### src/rtl/debug_uart_tx.sv
// debug_uart_tx
//   Sends the CPU debug bytes to the host debugger over a transmit-only UART (8N1).
//   A start request takes a snapshot of debug_port1..7. The frame is sent as
//   SYNC_BYTE followed by the seven snapshot bytes, with no idle gap between bytes.
//
// Optional build macro: DEBUG_UART_CHECKSUM_EN
//   When defined, a ninth byte is sent after the seven data bytes. It is the XOR of
//   the seven snapshot bytes; SYNC_BYTE is not included.
//
// Parameters
//   CLKS_PER_BIT : clock cycles per UART bit (2..65535)
//   SYNC_BYTE    : header byte sent at the start of every frame
//
// Ports
//   clk                       : system clock, rising edge
//   rst                       : asynchronous, active-high reset
//   start                     : single-cycle request to snapshot and send one frame
//   debug_port1..debug_port7  : debug bytes to snapshot
//   tx                        : UART serial line, idles high
//   busy                      : high while a frame is being sent
//   done                      : one-cycle pulse after the last stop bit
//
// state      | meaning
// -----------+--------------------------------------------------
// S_IDLE     | line idles high, waiting for start
// S_START_BIT| driving the start bit (0) of the current byte
// S_DATA     | driving data bits LSB first, r_bit_idx selects the bit
// S_STOP_BIT | driving the stop bit (1), then next byte or finish

module debug_uart_tx #(
   parameter int          CLKS_PER_BIT = 434,
   parameter logic [7:0]  SYNC_BYTE    = 8'hA5
) (
   input  logic       clk,
   input  logic       rst,
   input  logic       start,
   input  logic [7:0] debug_port1,
   input  logic [7:0] debug_port2,
   input  logic [7:0] debug_port3,
   input  logic [7:0] debug_port4,
   input  logic [7:0] debug_port5,
   input  logic [7:0] debug_port6,
   input  logic [7:0] debug_port7,
   output logic       tx,
   output logic       busy,
   output logic       done
);

   localparam logic [15:0] LP_BAUD_LAST = 16'(CLKS_PER_BIT - 1);
`ifdef DEBUG_UART_CHECKSUM_EN
   localparam logic [3:0]  LP_LAST_BYTE = 4'd8;
`else
   localparam logic [3:0]  LP_LAST_BYTE = 4'd7;
`endif

   typedef enum logic [1:0] {
      S_IDLE,
      S_START_BIT,
      S_DATA,
      S_STOP_BIT
   } state_t;

   state_t      r_state;
   state_t      w_state_nxt;
   logic [15:0] r_baud;
   logic [2:0]  r_bit_idx;
   logic [3:0]  r_byte_idx;
   logic [7:0]  r_snap1, r_snap2, r_snap3, r_snap4, r_snap5, r_snap6, r_snap7;
   logic        r_done;
   logic        w_bit_end;
   logic [7:0]  w_cur_byte;
   logic        w_tx;

   assign w_bit_end = (r_baud == LP_BAUD_LAST);

`ifdef DEBUG_UART_CHECKSUM_EN
   logic [7:0] w_checksum;
   assign w_checksum = r_snap1 ^ r_snap2 ^ r_snap3 ^ r_snap4 ^ r_snap5 ^ r_snap6 ^ r_snap7;
`endif

   always_comb begin
      w_cur_byte = SYNC_BYTE;
      case (r_byte_idx)
         4'd1:    w_cur_byte = r_snap1;
         4'd2:    w_cur_byte = r_snap2;
         4'd3:    w_cur_byte = r_snap3;
         4'd4:    w_cur_byte = r_snap4;
         4'd5:    w_cur_byte = r_snap5;
         4'd6:    w_cur_byte = r_snap6;
         4'd7:    w_cur_byte = r_snap7;
`ifdef DEBUG_UART_CHECKSUM_EN
         4'd8:    w_cur_byte = w_checksum;
`endif
         default: w_cur_byte = SYNC_BYTE;
      endcase
   end

   always_ff @(posedge clk or posedge rst) begin
      if (rst) r_state <= S_IDLE;
      else     r_state <= w_state_nxt;
   end

   always_comb begin
      w_state_nxt = r_state;
      w_tx        = 1'b1;
      case (r_state)
         S_IDLE: begin
            if (start) w_state_nxt = S_START_BIT;
         end
         S_START_BIT: begin
            w_tx = 1'b0;
            if (w_bit_end) w_state_nxt = S_DATA;
         end
         S_DATA: begin
            w_tx = w_cur_byte[r_bit_idx];
            if (w_bit_end && (r_bit_idx == 3'd7)) w_state_nxt = S_STOP_BIT;
         end
         S_STOP_BIT: begin
            if (w_bit_end) w_state_nxt = (r_byte_idx < LP_LAST_BYTE) ? S_START_BIT : S_IDLE;
         end
         default: w_state_nxt = S_IDLE;
      endcase
   end

   // Timing: tx depends only on registered state, so the start bit appears on the
   // same edge that accepts start, and a reset forces the line high right away.
   always_ff @(posedge clk or posedge rst) begin
      if (rst) begin
         r_baud     <= 16'd0;
         r_bit_idx  <= 3'd0;
         r_byte_idx <= 4'd0;
         r_done     <= 1'b0;
         r_snap1    <= 8'd0;
         r_snap2    <= 8'd0;
         r_snap3    <= 8'd0;
         r_snap4    <= 8'd0;
         r_snap5    <= 8'd0;
         r_snap6    <= 8'd0;
         r_snap7    <= 8'd0;
      end else begin
         r_done <= 1'b0;
         case (r_state)
            S_IDLE: begin
               r_baud     <= 16'd0;
               r_bit_idx  <= 3'd0;
               r_byte_idx <= 4'd0;
               if (start) begin
                  r_snap1 <= debug_port1;
                  r_snap2 <= debug_port2;
                  r_snap3 <= debug_port3;
                  r_snap4 <= debug_port4;
                  r_snap5 <= debug_port5;
                  r_snap6 <= debug_port6;
                  r_snap7 <= debug_port7;
               end
            end
            S_START_BIT: begin
               r_baud <= w_bit_end ? 16'd0 : r_baud + 16'd1;
            end
            S_DATA: begin
               r_baud <= w_bit_end ? 16'd0 : r_baud + 16'd1;
               // The 3-bit index wraps 7 -> 0, so it is already 0 for the next byte.
               if (w_bit_end) r_bit_idx <= r_bit_idx + 3'd1;
            end
            S_STOP_BIT: begin
               r_baud <= w_bit_end ? 16'd0 : r_baud + 16'd1;
               if (w_bit_end) begin
                  if (r_byte_idx < LP_LAST_BYTE) begin
                     r_byte_idx <= r_byte_idx + 4'd1;
                  end else begin
                     r_byte_idx <= 4'd0;
                     r_done     <= 1'b1;
                  end
               end
            end
            default: r_baud <= 16'd0;
         endcase
      end
   end

   assign tx   = w_tx;
   assign busy = (r_state != S_IDLE);
   assign done = r_done;

endmodule

### config.mk
export PLATFORM = asap7
export DESIGN_NAME = debug_uart_tx
export DESIGN_NICKNAME = d
export VERILOG_FILES = /design/src/rtl/debug_uart_tx.sv
export SDC_FILE = /design/constraint.sdc
export NUM_CORES = 1
export LEC_CHECK = 0
export BUFFER_PORTS_ARGS = -buffer_cell BUFx2_ASAP7_75t_R
export CORE_ASPECT_RATIO = 2
export CORE_MARGIN = 2
export CORE_UTILIZATION = 63
export CORNER = BC
export DETAILED_ROUTE_END_ITERATION = 12
export PLACE_DENSITY = 0.87
export SYNTH_ARGS = -nofsm -noshare
export SYNTH_HDL_FRONTEND = slang
export SYNTH_SLANG_ARGS = --single-unit
### constraint.sdc
# times in ps, capacitances in fF
create_clock -name clk -period 418 [get_ports clk]
set_input_delay 0 -clock clk [delete_from_list [all_inputs] [get_ports clk]]
set_output_delay 0 -clock clk [all_outputs]
set_load 0.5 [all_outputs]
-- Yosys cells after proc, flatten, opt, wreduce, memory -nomap -nowiden
Cells that the tools add are included.
- register bits: 82
- bits in latches: 0
- bits in writable memories: 0
- memory bits (read-only): 0
- input port bits: 59
- output and inout bits: 3
- logic and storage cells: 64
- memories: 0
- add/sub/neg operators: 3
- multipliers: 0
- divide/modulo/power cells: 0
- magnitude comparators: 2
- equal/unequal tests: 17
- shifts and indexed selects: 0
- mux-type cells: 20
- bitwise operators: 0
- reductions and logical operators: 10
- operators with widths (cell ; count):
    8-bit one-hot mux with 7 select lines ; 1
    16-bit one-hot mux with 2 select lines ; 1
    16-bit by 1-bit adder with 16-bit output, second input constant ; 1
    16-bit by 9-bit == test with 1-bit output, second input constant ; 1
    4-bit by 3-bit == test with 1-bit output, second input constant ; 4
    16-bit 2-to-1 mux ; 1
    2-bit != test, second input constant ; 5
    4-bit by 2-bit == test with 1-bit output, second input constant ; 2
    2-bit 2-to-1 mux ; 4
    4-bit 2-to-1 mux ; 2
    2-bit one-hot mux with 4 select lines ; 1
    4-bit one-hot mux with 2 select lines ; 1
    3-bit one-hot mux with 2 select lines ; 1
    2-bit AND reduction ; 3
    2-bit nonzero test ; 3
    1-bit 2-to-1 mux ; 5
    4-bit by 1-bit adder with 4-bit output, second input constant ; 1
    2-bit == test, second input constant ; 2
    4-bit by 1-bit == test with 1-bit output, second input constant ; 1
    3-bit by 4-bit < comparator with 1-bit output, second input constant ; 1
    4-bit by 3-bit < comparator with 1-bit output, second input constant ; 1
    4-bit AND reduction ; 1
    3-bit by 1-bit adder with 3-bit output, second input constant ; 1
    1-bit binary-select mux with 3-bit select ; 1
    7 further kinds ; 7

-- Depth between registers and ports, before layout
Gate-level depths: netlist of run 1.
- word-level depth: 5
- mapped depth: 8
- mapped depth without buffers: 7

-- Worst setup path before layout of run 1
No wires, ideal clock.
- kind: reg2reg
- start point: reg r_baud[0]
- end point: reg r_baud[14]
- setup time: 14.7 ps
- arrival time: 257.2 ps
- setup slack: 146.1 ps
- cell stages (with the launch flop): 8
- period minus slack after synthesis: 271.9 ps
- cell sequence: DFFASRHQNx1 > OR5x1 > OR5x1 > OR3x1 > OR2x2 > OR3x2 > XOR2x2 > AND2x2
- cells in the longest elaborated chain, start to end: 3
- elaborated cells on any way between the ends: 4
- classes of those cells: 1 x add/sub; 1 x eq/ne; 2 x mux
- RTL lines (item ; RTL line ; text):
    from (decl) ; 65 ; logic [15:0] r_baud;
    from (signal assigned) ; 158 ; r_baud <= w_bit_end ? 16'd0 : r_baud + 16'd1;
    from (signal assigned) ; 161 ; r_baud <= w_bit_end ? 16'd0 : r_baud + 16'd1;
    from (signal assigned) ; 166 ; r_baud <= w_bit_end ? 16'd0 : r_baud + 16'd1;
    16-bit by 1-bit adder with 16-bit output / 16-bit by 9-bit == test with 1-bit output (equally long branches) ; -- ;
    16-bit 2-to-1 mux (*) ; 158, 161, 166 ;
    16-bit one-hot mux with 2 select lines (*) ; 142 ; case (r_state)
Every way passes the cells marked *; elsewhere a longest branch is shown, timed or not.
A chain may end at the register's enable or synchronous reset.

-- Worst setup path in the final report of run 1
- start point: reg r_byte_idx[2]
- end point: out tx
- cells in the longest elaborated chain, start to end: 5
- elaborated cells on any way between the ends: 11
- classes of those cells: 7 x eq/ne; 4 x mux
- RTL lines (item ; RTL line ; text):
    from (decl) ; 67 ; logic [3:0] r_byte_idx;
    from (signal assigned) ; 169 ; r_byte_idx <= r_byte_idx + 4'd1;
    4-bit by 3-bit == test with 1-bit output (tied with other cells) ; 83 ; case (r_byte_idx)
    8-bit one-hot mux with 7 select lines (*) ; 83 ;
    1-bit binary-select mux with 3-bit select (*) ; 115 ; w_tx = w_cur_byte[r_bit_idx];
    1-bit 2-to-1 mux (not written as such) (*) ; 115 ;
    1-bit one-hot mux with 2 select lines (*) ; 106 ; case (r_state)
    to (decl) ; 44 ; output logic tx,
Every way passes the cells marked *; elsewhere a longest branch is shown, timed or not. The select of a mux whose other input is x is not followed.

==> impl_metrics.csv, run 1 <==
group,metric,value,unit
routing,drt-initial-drc-count,209,
sta,period_needed,362.0,ps
clock_tree,numCtsBuffers,9,
critical_path,crit_fanout,20,
final_layout,drive_gt1_share,53.37,%
floorplan,ioPinCount,62,
floorplan,die_w,10.98,um
pwr,p_total,0.0004857,W
sta,maxSlewHeadroom,40.09,%
global_routing,overflow,0,
place,placedInstanceArea,71.19,um2
pwr,power.leakage,54.90,nW
logic_synthesis,synth_flop_cell,"DFFASRHQNx1",
sta,worst_slew_pin_slew,191.7,ps
clock_tree,root_buffer,"BUFx4",
status,outcome,"finished, violations left",
clock_tree,clk_path_buf_depth,2,
place,hpwl,1.035,mm
final_layout,final_cell_count_no_fill,874,
final_layout,synthToLayoutAreaGrowth,44.65,%
sta,drv_slew,0,
floorplan,die_h,17.97,um
logic_synthesis,yosysSeqAreaShare,49.96,%
critical_path,crit_type,"register to output port",
final_layout,nets,826,
critical_path,worstPathRequired,418,ps
clock_tree,cts_tree,"done",
global_routing,grt_max_degree,51,
sta,hold_slack,-0.5564,ps
critical_path,arrival,362,ps
routing,vias,6181,
clock_tree,clk_pin_slew,21,ps
global_routing,grt_pass1_vias,5001,
sta,tns,0,ps
pwr,peakVddDrop,2423,uV
critical_path,crit_path_end_kind,"output port",
logic_synthesis,async_flop_share,100.0,%
clock_tree,cts_setup_buffers,0,
clock_tree,numClockSinks,81,
clock_tree,htreeDepth,3,
sta,finalCritPeriodShare,86.61,%
routing,wirelength,2.122,mm
final_layout,final_area,88.89,um2
sta,setup_violations,0,
final_layout,fillers,223,
logic_synthesis,ys_types,31,
min_path,hold_path.class,"input pin to register",
global_routing,grt_use_total,10.05,%
sta,worst_clock_skew,3.609,ps
critical_path,crit_path_start_kind,"register",
logic_synthesis,ys_seq_elements,81,
routing,via_per_inst,7.072,
sta,rsz0062_at_grt,"false",
floorplan,die-area,197.3,um2
flow_run,drv_cap,0,
floorplan,start_util,64.57,%
place,io_buffer_count,61,
floorplan,rows,51,
clock_tree,insertion_delay,50,ps
final_layout,antennaDiodeCount,0,
routing,drcViolationCount,0,
routing,wl_per_cell,2.428,um
logic_synthesis,syn_inst,416,
routing,drt_pass1_iterations,4,
logic_synthesis,yosysWarnings,1,
routing,postRouteAntennaNets,0,
logic_synthesis,avgSynthCellArea,0.1477,um2
pwr,power_density,5464,nW/um2
sta,hold_viol_final,3,
sta,fmax,2762,MHz
floorplan,core,95.18,um2
global_routing,grt_pass1_wl,2.535,mm
status,violations,"hold timing",
logic_synthesis,syn_area,61.46,um2
place,post-place-cells,640,
place,place.gp.congestion,0.5952,
Yosys cell counts, types with 4 or more instances:
cell type	count	area (um2)
OA21x2	62	6.328
BUFx2	24	1.750
AND3x1	21	1.837
AND2x2	12	1.050
NOR2x1	5	0.4374
AO21x1	23	2.012
AND4x1	9	0.9185
OR2x2	14	1.225
DFFASRHQNx1	81	30.71
INVx1	23	1.006
OAI21x1	5	0.5832
OR4x1	7	0.7144
OA211x2	13	1.516
NAND2x1	73	6.386
OA22x2	4	0.5832
OR3x1	19	1.662
registers in the layout (all words and copies together), names as in the netlist:
register	cells
r_baud	16
r_snap1	8
r_snap2	8
r_snap3	8
r_snap4	8
r_snap5	8
r_snap6	8
r_snap7	8
r_bit_idx	3
r_byte_idx	3
r_state	2
done	1
power by group:
group	total, W	switching, W	internal, W
Clock	0.000205	0.000114	0.0000911
Combinational	0.0000623	0.0000278	0.0000345
Sequential	0.000218	0	0.000218
Total	0.000486	0.000142	0.000344
critical path, cell delays in order, from the launching register on:
cell and delay [ps]:
DFFASRHQNx1 90, INVx1 54, NAND2x1 46, OA22x2 25
OA211x2 19, AO221x1 22, AND4x1 23, AOI221x1 11
BUFx2 20
cells by family after synthesis:
| group | Yosys count | synth area share [%] |
|---|---|---|
| XOR/XNOR | 3 | 0.7829 |
| AO/OA/AOI/OAI | 118 | 20.38 |
| buffers and inverters | 47 | 4.484 |
| AND/OR/NAND/NOR | 166 | 24.32 |
| other | 1 | 0.07117 |
| flip-flops | 81 | 49.96 |
cell usage in the layout, fill, tap and decap left out, types with 3 or more instances in the layout:
master and instances:
OAI21x1 5, NAND2x1 72, AO32x1 3, OR3x1 19
OA211x2 13, NOR2x1 5, AND2x2 12, OR2x2 14
INVx1 22, BUFx2 279, AO21x1 23, AND3x1 21
BUFx3 4, AND4x1 9, BUFx4 9, OA22x2 4
DFFASRHQNx1 81, OA21x2 62, TIEHIx1 81, OR4x1 7
cell type report:
type	instances	area, um2	area share [%]
Tap cell	102	2.974	3.346
Inverter	23	1.021	1.148
Tie cell	81	3.543	3.986
Clock inverter	5	0.4228	0.4756
Timing Repair Buffer	284	20.83	23.44
Multi-Input combinational cell	287	28.01	31.51
Sequential cell	81	30.71	34.54
Clock buffer	11	1.385	1.558
layer usage:
| metal | wire (um) | vias up | global-route usage, % | share of wire, % |
|---|---|---|---|---|
| M2 | 465 | 3056 | 16.91 | 22 |
| M5 | 189 | 4 | 3.748 | 8.9 |
| M7 | 3 | - | 0 | 0.14 |
| M3 | 1175 | 882 | 25.06 | 55 |
| M4 | 285 | 178 | 2.298 | 13 |
| M6 | 3 | 4 | 0 | 0.14 |
| M1 | - | 2057 | - | - |
final timing paths:
path	startpoint	to	slack, ps	depth (start not counted)
min in group asynchronous	rst	r_baud[12]$_DFF_PP0_	0.5	4
setup reg to reg	r_baud[0]$_DFF_PP0_	r_baud[14]$_DFF_PP0_	117	7
setup / recovery	r_byte_idx[2]$_DFFE_PP0P_	tx	56	8
hold reg to reg	r_baud[11]$_DFF_PP0_	r_baud[11]$_DFF_PP0_	54	2
max in group asynchronous	rst	r_byte_idx[1]$_DFFE_PP0P_	313	5
hold / removal	debug_port6[1]	r_snap6[1]$_DFFE_PP0P_	-0.6	5
metrics by stage:
stage          setup WS, ps  util (%)
6_report              55.95     93.40
5_1_grt               54.56     93.40
4_1_cts               81.64     86.81
3_5_place_dp          133.7     74.80
3_3_place_gp          139.1     74.80
2_1_floorplan         146.1         -
repair_timing:
item                      in CTS  in global routing
gates resized for setup        0                  0
hold endpoints to repair     105                 97
hold buffers                 132                 86
(Power assumes the default switching activity.)
==> run 2: changes to the inputs <==
--- a/config.mk
+++ b/config.mk
@@ -9,8 +9,8 @@
 export CORE_ASPECT_RATIO = 2
 export CORE_MARGIN = 2
-export CORE_UTILIZATION = 63
+export CORE_UTILIZATION = 60
 export CORNER = BC
 export DETAILED_ROUTE_END_ITERATION = 12
-export PLACE_DENSITY = 0.87
+export PLACE_DENSITY = 0.84
 export SYNTH_ARGS = -nofsm -noshare
 export SYNTH_HDL_FRONTEND = slang
==> constraint.sdc (replaced) <==
# times in ps, capacitances in fF
create_clock -name clk -period 418 [get_ports clk]
set_input_delay 41.8 -clock clk [delete_from_list [all_inputs] [get_ports clk]]
set_output_delay 41.8 -clock clk [all_outputs]
set_load 0.5 [all_outputs]
==> run 2 against run 1 <==
Compared with the run above:
- the flow now finishes without violations
- sequential power barely moved
- power shrank 12%
- routed wire length down 36%
- clock skew fell by 0.74 ps
- cell area is 18% lower
- utilization down 20 points
- non-clock buffer count down 217
- clock power decreased by 11%
- cell count down 25%
==> impl_metrics.csv, run 2 (synthesized netlist as in run 1, its figures left out) <==
group,metric,value,unit
status,outcome,"complete, no violations",
final_layout,synthToLayoutAreaGrowth,18.72,%
routing,drt-m2-wl,372,um
sta,tns,0,ps
clock_tree,clk_pin_slew,20,ps
final_layout,antennaDiodeCount,0,
place,post-place-cells,643,
critical_path,crit_path_frequent_cell,"AND4x1",
floorplan,die_h,18.31,um
critical_path,crit_fanout,22,
clock_tree,cts_resized,0,
sta,hold_slack,5.927,ps
clock_tree,clk_path_buf_depth,2,
critical_path,crit_type,"register to output port",
final_layout,fillers,519,
final_layout,drive_gt1_share,35.14,%
global_routing,grt_use_total,7.967,%
floorplan,core,99.32,um2
sta,hold_viol_final,0,
sta,finalCritPeriodShare,86.24,%
clock_tree,insertion_delay,47,ps
routing,wirelength,1.349,mm
floorplan,die_w,11.16,um
critical_path,crit_path_start_kind,"register",
routing,drt-initial-drc-count,86,
flow_run,drv_cap,0,
final_layout,top_register,"r_baud",
sta,fmax,2774,MHz
clock_tree,htreeDepth,3,
routing,wl_m3,746,um
sta,period_needed,360.5,ps
critical_path,path_cells,"BUFx3 -> INVx1 -> NAND2x1 -> OR2x2 -> AND4x1 -> OA211x2 -> AND4x1 -> AOI221x1 -> BUFx2",
min_path,hold_path.class,"input pin to register",
floorplan,rows,52,
final_layout,final_cell_count_no_fill,659,
place,io_buffer_count,61,
critical_path,slowest_delay,47,ps
global_routing,grt_pass1_vias,4098,
sta,worst_clock_skew,2.864,ps
final_layout,final_cell_mix,"DFFASRHQNx1, TIEHIx1, NAND2x1, BUFx2, OA21x2",
clock_tree,numClockSinks,81,
final_layout,largest_reg_flops,16,
sta,maxSlewHeadroom,34.79,%
pwr,power_density,5850,nW/um2
floorplan,start_util,61.88,%
global_routing,grt_pass1_wl,2.073,mm
sta,setup_violations,0,
clock_tree,hold_buffers,0,
routing,postRouteAntennaNets,0,
critical_path,arrival,319,ps
clock_tree,cts_setup_buffers,0,
clock_tree,numCtsBuffers,9,
routing,vias,4360,
routing,drcViolationCount,0,
final_layout,fin_util,73.46,%
clock_tree,root_buffer,"BUFx4",
critical_path,worstPathRequired,376,ps
final_layout,nets,609,
pwr,power.leakage,42.12,nW
routing,wl_per_cell,2.047,um
place,place.gp.congestion,0.6024,
routing,drt_pass1_iterations,4,
clock_tree,cts_tree,"done",
sta,rsz0062_at_grt,"false",
place,hpwl,1.059,mm
floorplan,die-area,204.3,um2
floorplan,ioPinCount,62,
sta,drv_slew,0,
pwr,peakVddDrop,2184,uV
global_routing,grt_max_degree,61,
sta,worst_slew_pin_slew,208.7,ps
critical_path,slowest_stage,"INVx1",
critical_path,crit_path_end_kind,"output port",
routing,m4_length,116,um
routing,via_per_inst,6.616,
global_routing,overflow,0,
-- run 2: cell count changes in the layout (fill, tap and decap cells not counted), sizes merged --
cell  delta
BUF    -216
INV      -1
-- run 2: power breakdown --
group / switching (W) / total [W] / leakage [nW] / internal (W)
sequential: 0 / 0.000218 / 9.74 / 0.000218
clock: 0.000103 / 0.000182 / 1.23 / 0.0000793
combinational: 0.0000163 / 0.0000259 / 31.1 / 0.00000954
total: 0.000120 / 0.000427 / 42.1 / 0.000307
-- run 2: through the flow --
step / setup slack [ps] / instance area [um2] / power (W)
global placement: 120.5 / 71.34 / 0.0002507
floorplan: 146.1 / 64.95 / 0.0002379
global route: 50.25 / 72.96 / 0.0004358
detailed placement: 116.2 / 71.34 / 0.0002507
CTS: 63.05 / 72.96 / 0.0004265
finish: 57.52 / 72.96 / 0.0004268
-- run 2: critical path: cells and delay by family (launching register included) --
kind            cells  cell delay [ps]
buf+inv             3               94
flops               1               41
simple gates        4              100
compound gates      2               31
-- run 2: layout make-up --
cell class	instances	area [um2]	share of cell area, %
inverters	23	1.021	1.399
flip-flops and latches	81	30.71	42.09
repair buffers	67	5.030	6.894
tie cells	81	3.543	4.856
clock buffers	12	1.298	1.779
well taps	104	3.033	4.157
clock inverters	4	0.3208	0.4396
multi-input cells	287	28.01	38.39
-- run 2: path summary, 6_finish.rpt --
path / startpoint / to / slack, ps / cells past startpoint
max in group asynchronous: rst / r_bit_idx[2]$_DFFE_PP0P_ / 293 / 3
max reg2reg: r_baud[0]$_DFF_PP0_ / r_baud[14]$_DFF_PP0_ / 127 / 7
min reg2reg: r_snap7[0]$_DFFE_PP0P_ / r_snap7[0]$_DFFE_PP0P_ / 48 / 2
max: r_byte_idx[0]$_DFFE_PP0P_ / tx / 58 / 9
min in group asynchronous: rst / r_baud[13]$_DFF_PP0_ / 27 / 2
min: debug_port2[5] / r_snap2[5]$_DFFE_PP0P_ / 6 / 2
-- run 2: routing by layer --
| metal | vias to the layer above | global-route usage, % | share of wire [%] |
|---|---|---|---|
| M7 | - | 0 | 0 |
| M6 | 0 | 0 | 0 |
| M5 | 0 | 4.516 | 8.5 |
| M4 | 70 | 2.527 | 8.6 |
| M3 | 299 | 17.75 | 55 |
| M2 | 2368 | 13.81 | 28 |
| M1 | 1623 | - | - |
==> run 3: changes to the inputs <==
Settings changed: RECOVER_POWER set to 100.
==> run 3 against run 2 <==
Compared with the run above:
- the run now ends with capacitance limit, slew limit unresolved
- die area did not move
- sequential power about the same
- setup slack lost 12 ps
- clock skew increased by 0.053 ps
- critical path depth unchanged
- via count hardly changed
- critical path type unchanged
- critical endpoint unchanged
==> impl_metrics.csv, run 3 (synthesized netlist as in run 1, its figures left out) <==
group,metric,value,unit
pwr,p_total,0.0004273,W
clock_tree,numClockSinks,81,
pwr,power_density,5874,nW/um2
place,io_buffer_count,61,
final_layout,final_cell_count_no_fill,659,
clock_tree,root_buffer,"BUFx4",
routing,postRouteAntennaNets,0,
final_layout,fin_util,73.25,%
clock_tree,insertion_delay,47,ps
clock_tree,clk_path_buf_depth,2,
routing,drt_pass1_iterations,4,
critical_path,startpoint,"r_byte_idx[0]$_DFFE_PP0P_",
critical_path,crit_type,"register to output port",
critical_path,crit_path_start_kind,"register",
place,place.gp.congestion,0.6024,
global_routing,grt_pass1_wl,2.073,mm
min_path,hold_path.class,"input pin to register",
floorplan,rows,52,
final_layout,nets,609,
clock_tree,clk_pin_slew,20,ps
global_routing,grt_max_degree,61,
critical_path,rrSetupSlack,66,ps
sta,rsz0062_at_grt,"false",
floorplan,ioPinCount,62,
sta,finalCritPeriodShare,89.15,%
global_routing,grt_pass1_vias,4098,
critical_path,worstPathRequired,376,ps
critical_path,crit_fanout,22,
flow_run,drv_cap,1,
final_layout,drive_gt1_share,34.59,%
routing,wirelength,1.349,mm
routing,via_per_inst,6.619,
clock_tree,hold_buffers,0,
pwr,power.leakage,41.64,nW
final_layout,final_cell_mix,"DFFASRHQNx1, TIEHIx1, NAND2x1, BUFx2, OA21x2",
critical_path,r2r-start,"r_state[1]$_DFFE_PP0P_",
floorplan,core,99.32,um2
sta,fmax,2684,MHz
global_routing,overflow,0,
status,violations,"capacitance limit, slew limit",
min_path,hold_start,"debug_port2[5]",
critical_path,crit_path_end_kind,"output port",
floorplan,die_w,11.16,um
clock_tree,cts_tree,"done",
sta,hold_viol_final,0,
critical_path,endpoint,"tx",
place,post-place-cells,643,
global_routing,grt_use_total,7.967,%
final_layout,synthToLayoutAreaGrowth,18.39,%
sta,worst_slew_pin_slew,383.0,ps
floorplan,start_util,61.88,%
floorplan,die-area,204.3,um2
sta,worst_clock_skew,2.917,ps
clock_tree,htreeDepth,3,
sta,drv_slew,61,
critical_path,arrival,331,ps
final_layout,antennaDiodeCount,0,
place,hpwl,1.059,mm
sta,tns,0,ps
routing,drcViolationCount,0,
sta,setup_violations,0,
sta,maxSlewHeadroom,-19.69,%
sta,period_needed,372.6,ps
final_layout,top_register,"r_baud",
floorplan,die_h,18.31,um
clock_tree,numCtsBuffers,9,
critical_path,reg2reg_to,"r_snap3[4]$_DFFE_PP0P_",
routing,drt-initial-drc-count,95,
clock_tree,cts_setup_buffers,0,
final_layout,largest_reg_flops,16,
pwr,peakVddDrop,2188,uV
routing,wl_per_cell,2.047,um
critical_path,ff2ff_path_depth,4,
clock_tree,cts_resized,0,
routing,vias,4362,
status,outcome,"finished, violations left",
==> run 3: worst max-delay path, stage by stage, from the launching register on <==
cell	delay [ps]
DFFASRHQNx1	40
BUFx2	36
INVx1	52
NAND2x1	34
OR2x2	20
AND4x1	22
OA211x2	20
AND4x1	24
AOI221x1	11
BUFx2	19
==> run 3: stage by stage <==
| step | area (um2) | worst slack, ps | hold WS (ps) |
|---|---|---|---|
| 6_report | 72.75 | 45.36 | 5.813 |
| 5_1_grt | 72.75 | 36.63 | 3.279 |
| 4_1_cts | 72.96 | 63.05 | 5.684 |
| 3_5_place_dp | 71.34 | 116.2 | 47.59 |
| 3_3_place_gp | 71.34 | 120.5 | 47.72 |
| 2_1_floorplan | 64.95 | 146.1 | 46.08 |
==> run 3: layout make-up <==
| type | instances | area [um2] |
|---|---|---|
| flip-flops and latches | 81 | 30.71 |
| multi-input cells | 287 | 27.94 |
| fillers | 523 | 26.56 |
| repair buffers | 67 | 4.913 |
| tie cells | 81 | 3.543 |
| well taps | 104 | 3.033 |
| clock buffers | 12 | 1.298 |
| inverters | 23 | 1.006 |
| clock inverters | 4 | 0.3208 |
==> run 3: worst min path at each step <==
stage | end | cells after the start
floorplan | r_snap1[2]$_DFFE_PP0P_ | 2
global placement | r_snap7[0]$_DFFE_PP0P_ | 2
detailed placement | r_snap6[5]$_DFFE_PP0P_ | 2
CTS | r_snap1[3]$_DFFE_PP0P_ | 2
global route | r_snap1[3]$_DFFE_PP0P_ | 2
finish | r_snap2[5]$_DFFE_PP0P_ | 2
==> run 3: metal layers <==
metal  routed length (um)  part of all wire, %  GRT usage, %
M5                    112                  8.3         4.516
M4                    118                  8.7         2.527
M7                      0                    0             0
M3                    748                   55         17.75
M6                      0                    0             0
M2                    369                   27         13.81
==> run 3: where the power goes <==
part / internal [W] / switching (W) / total (W)
clock: 0.0000793 / 0.000103 / 0.000182
combinational: 0.00000947 / 0.0000162 / 0.0000257
sequential: 0.000219 / 0 / 0.000219
total: 0.000308 / 0.000119 / 0.000427
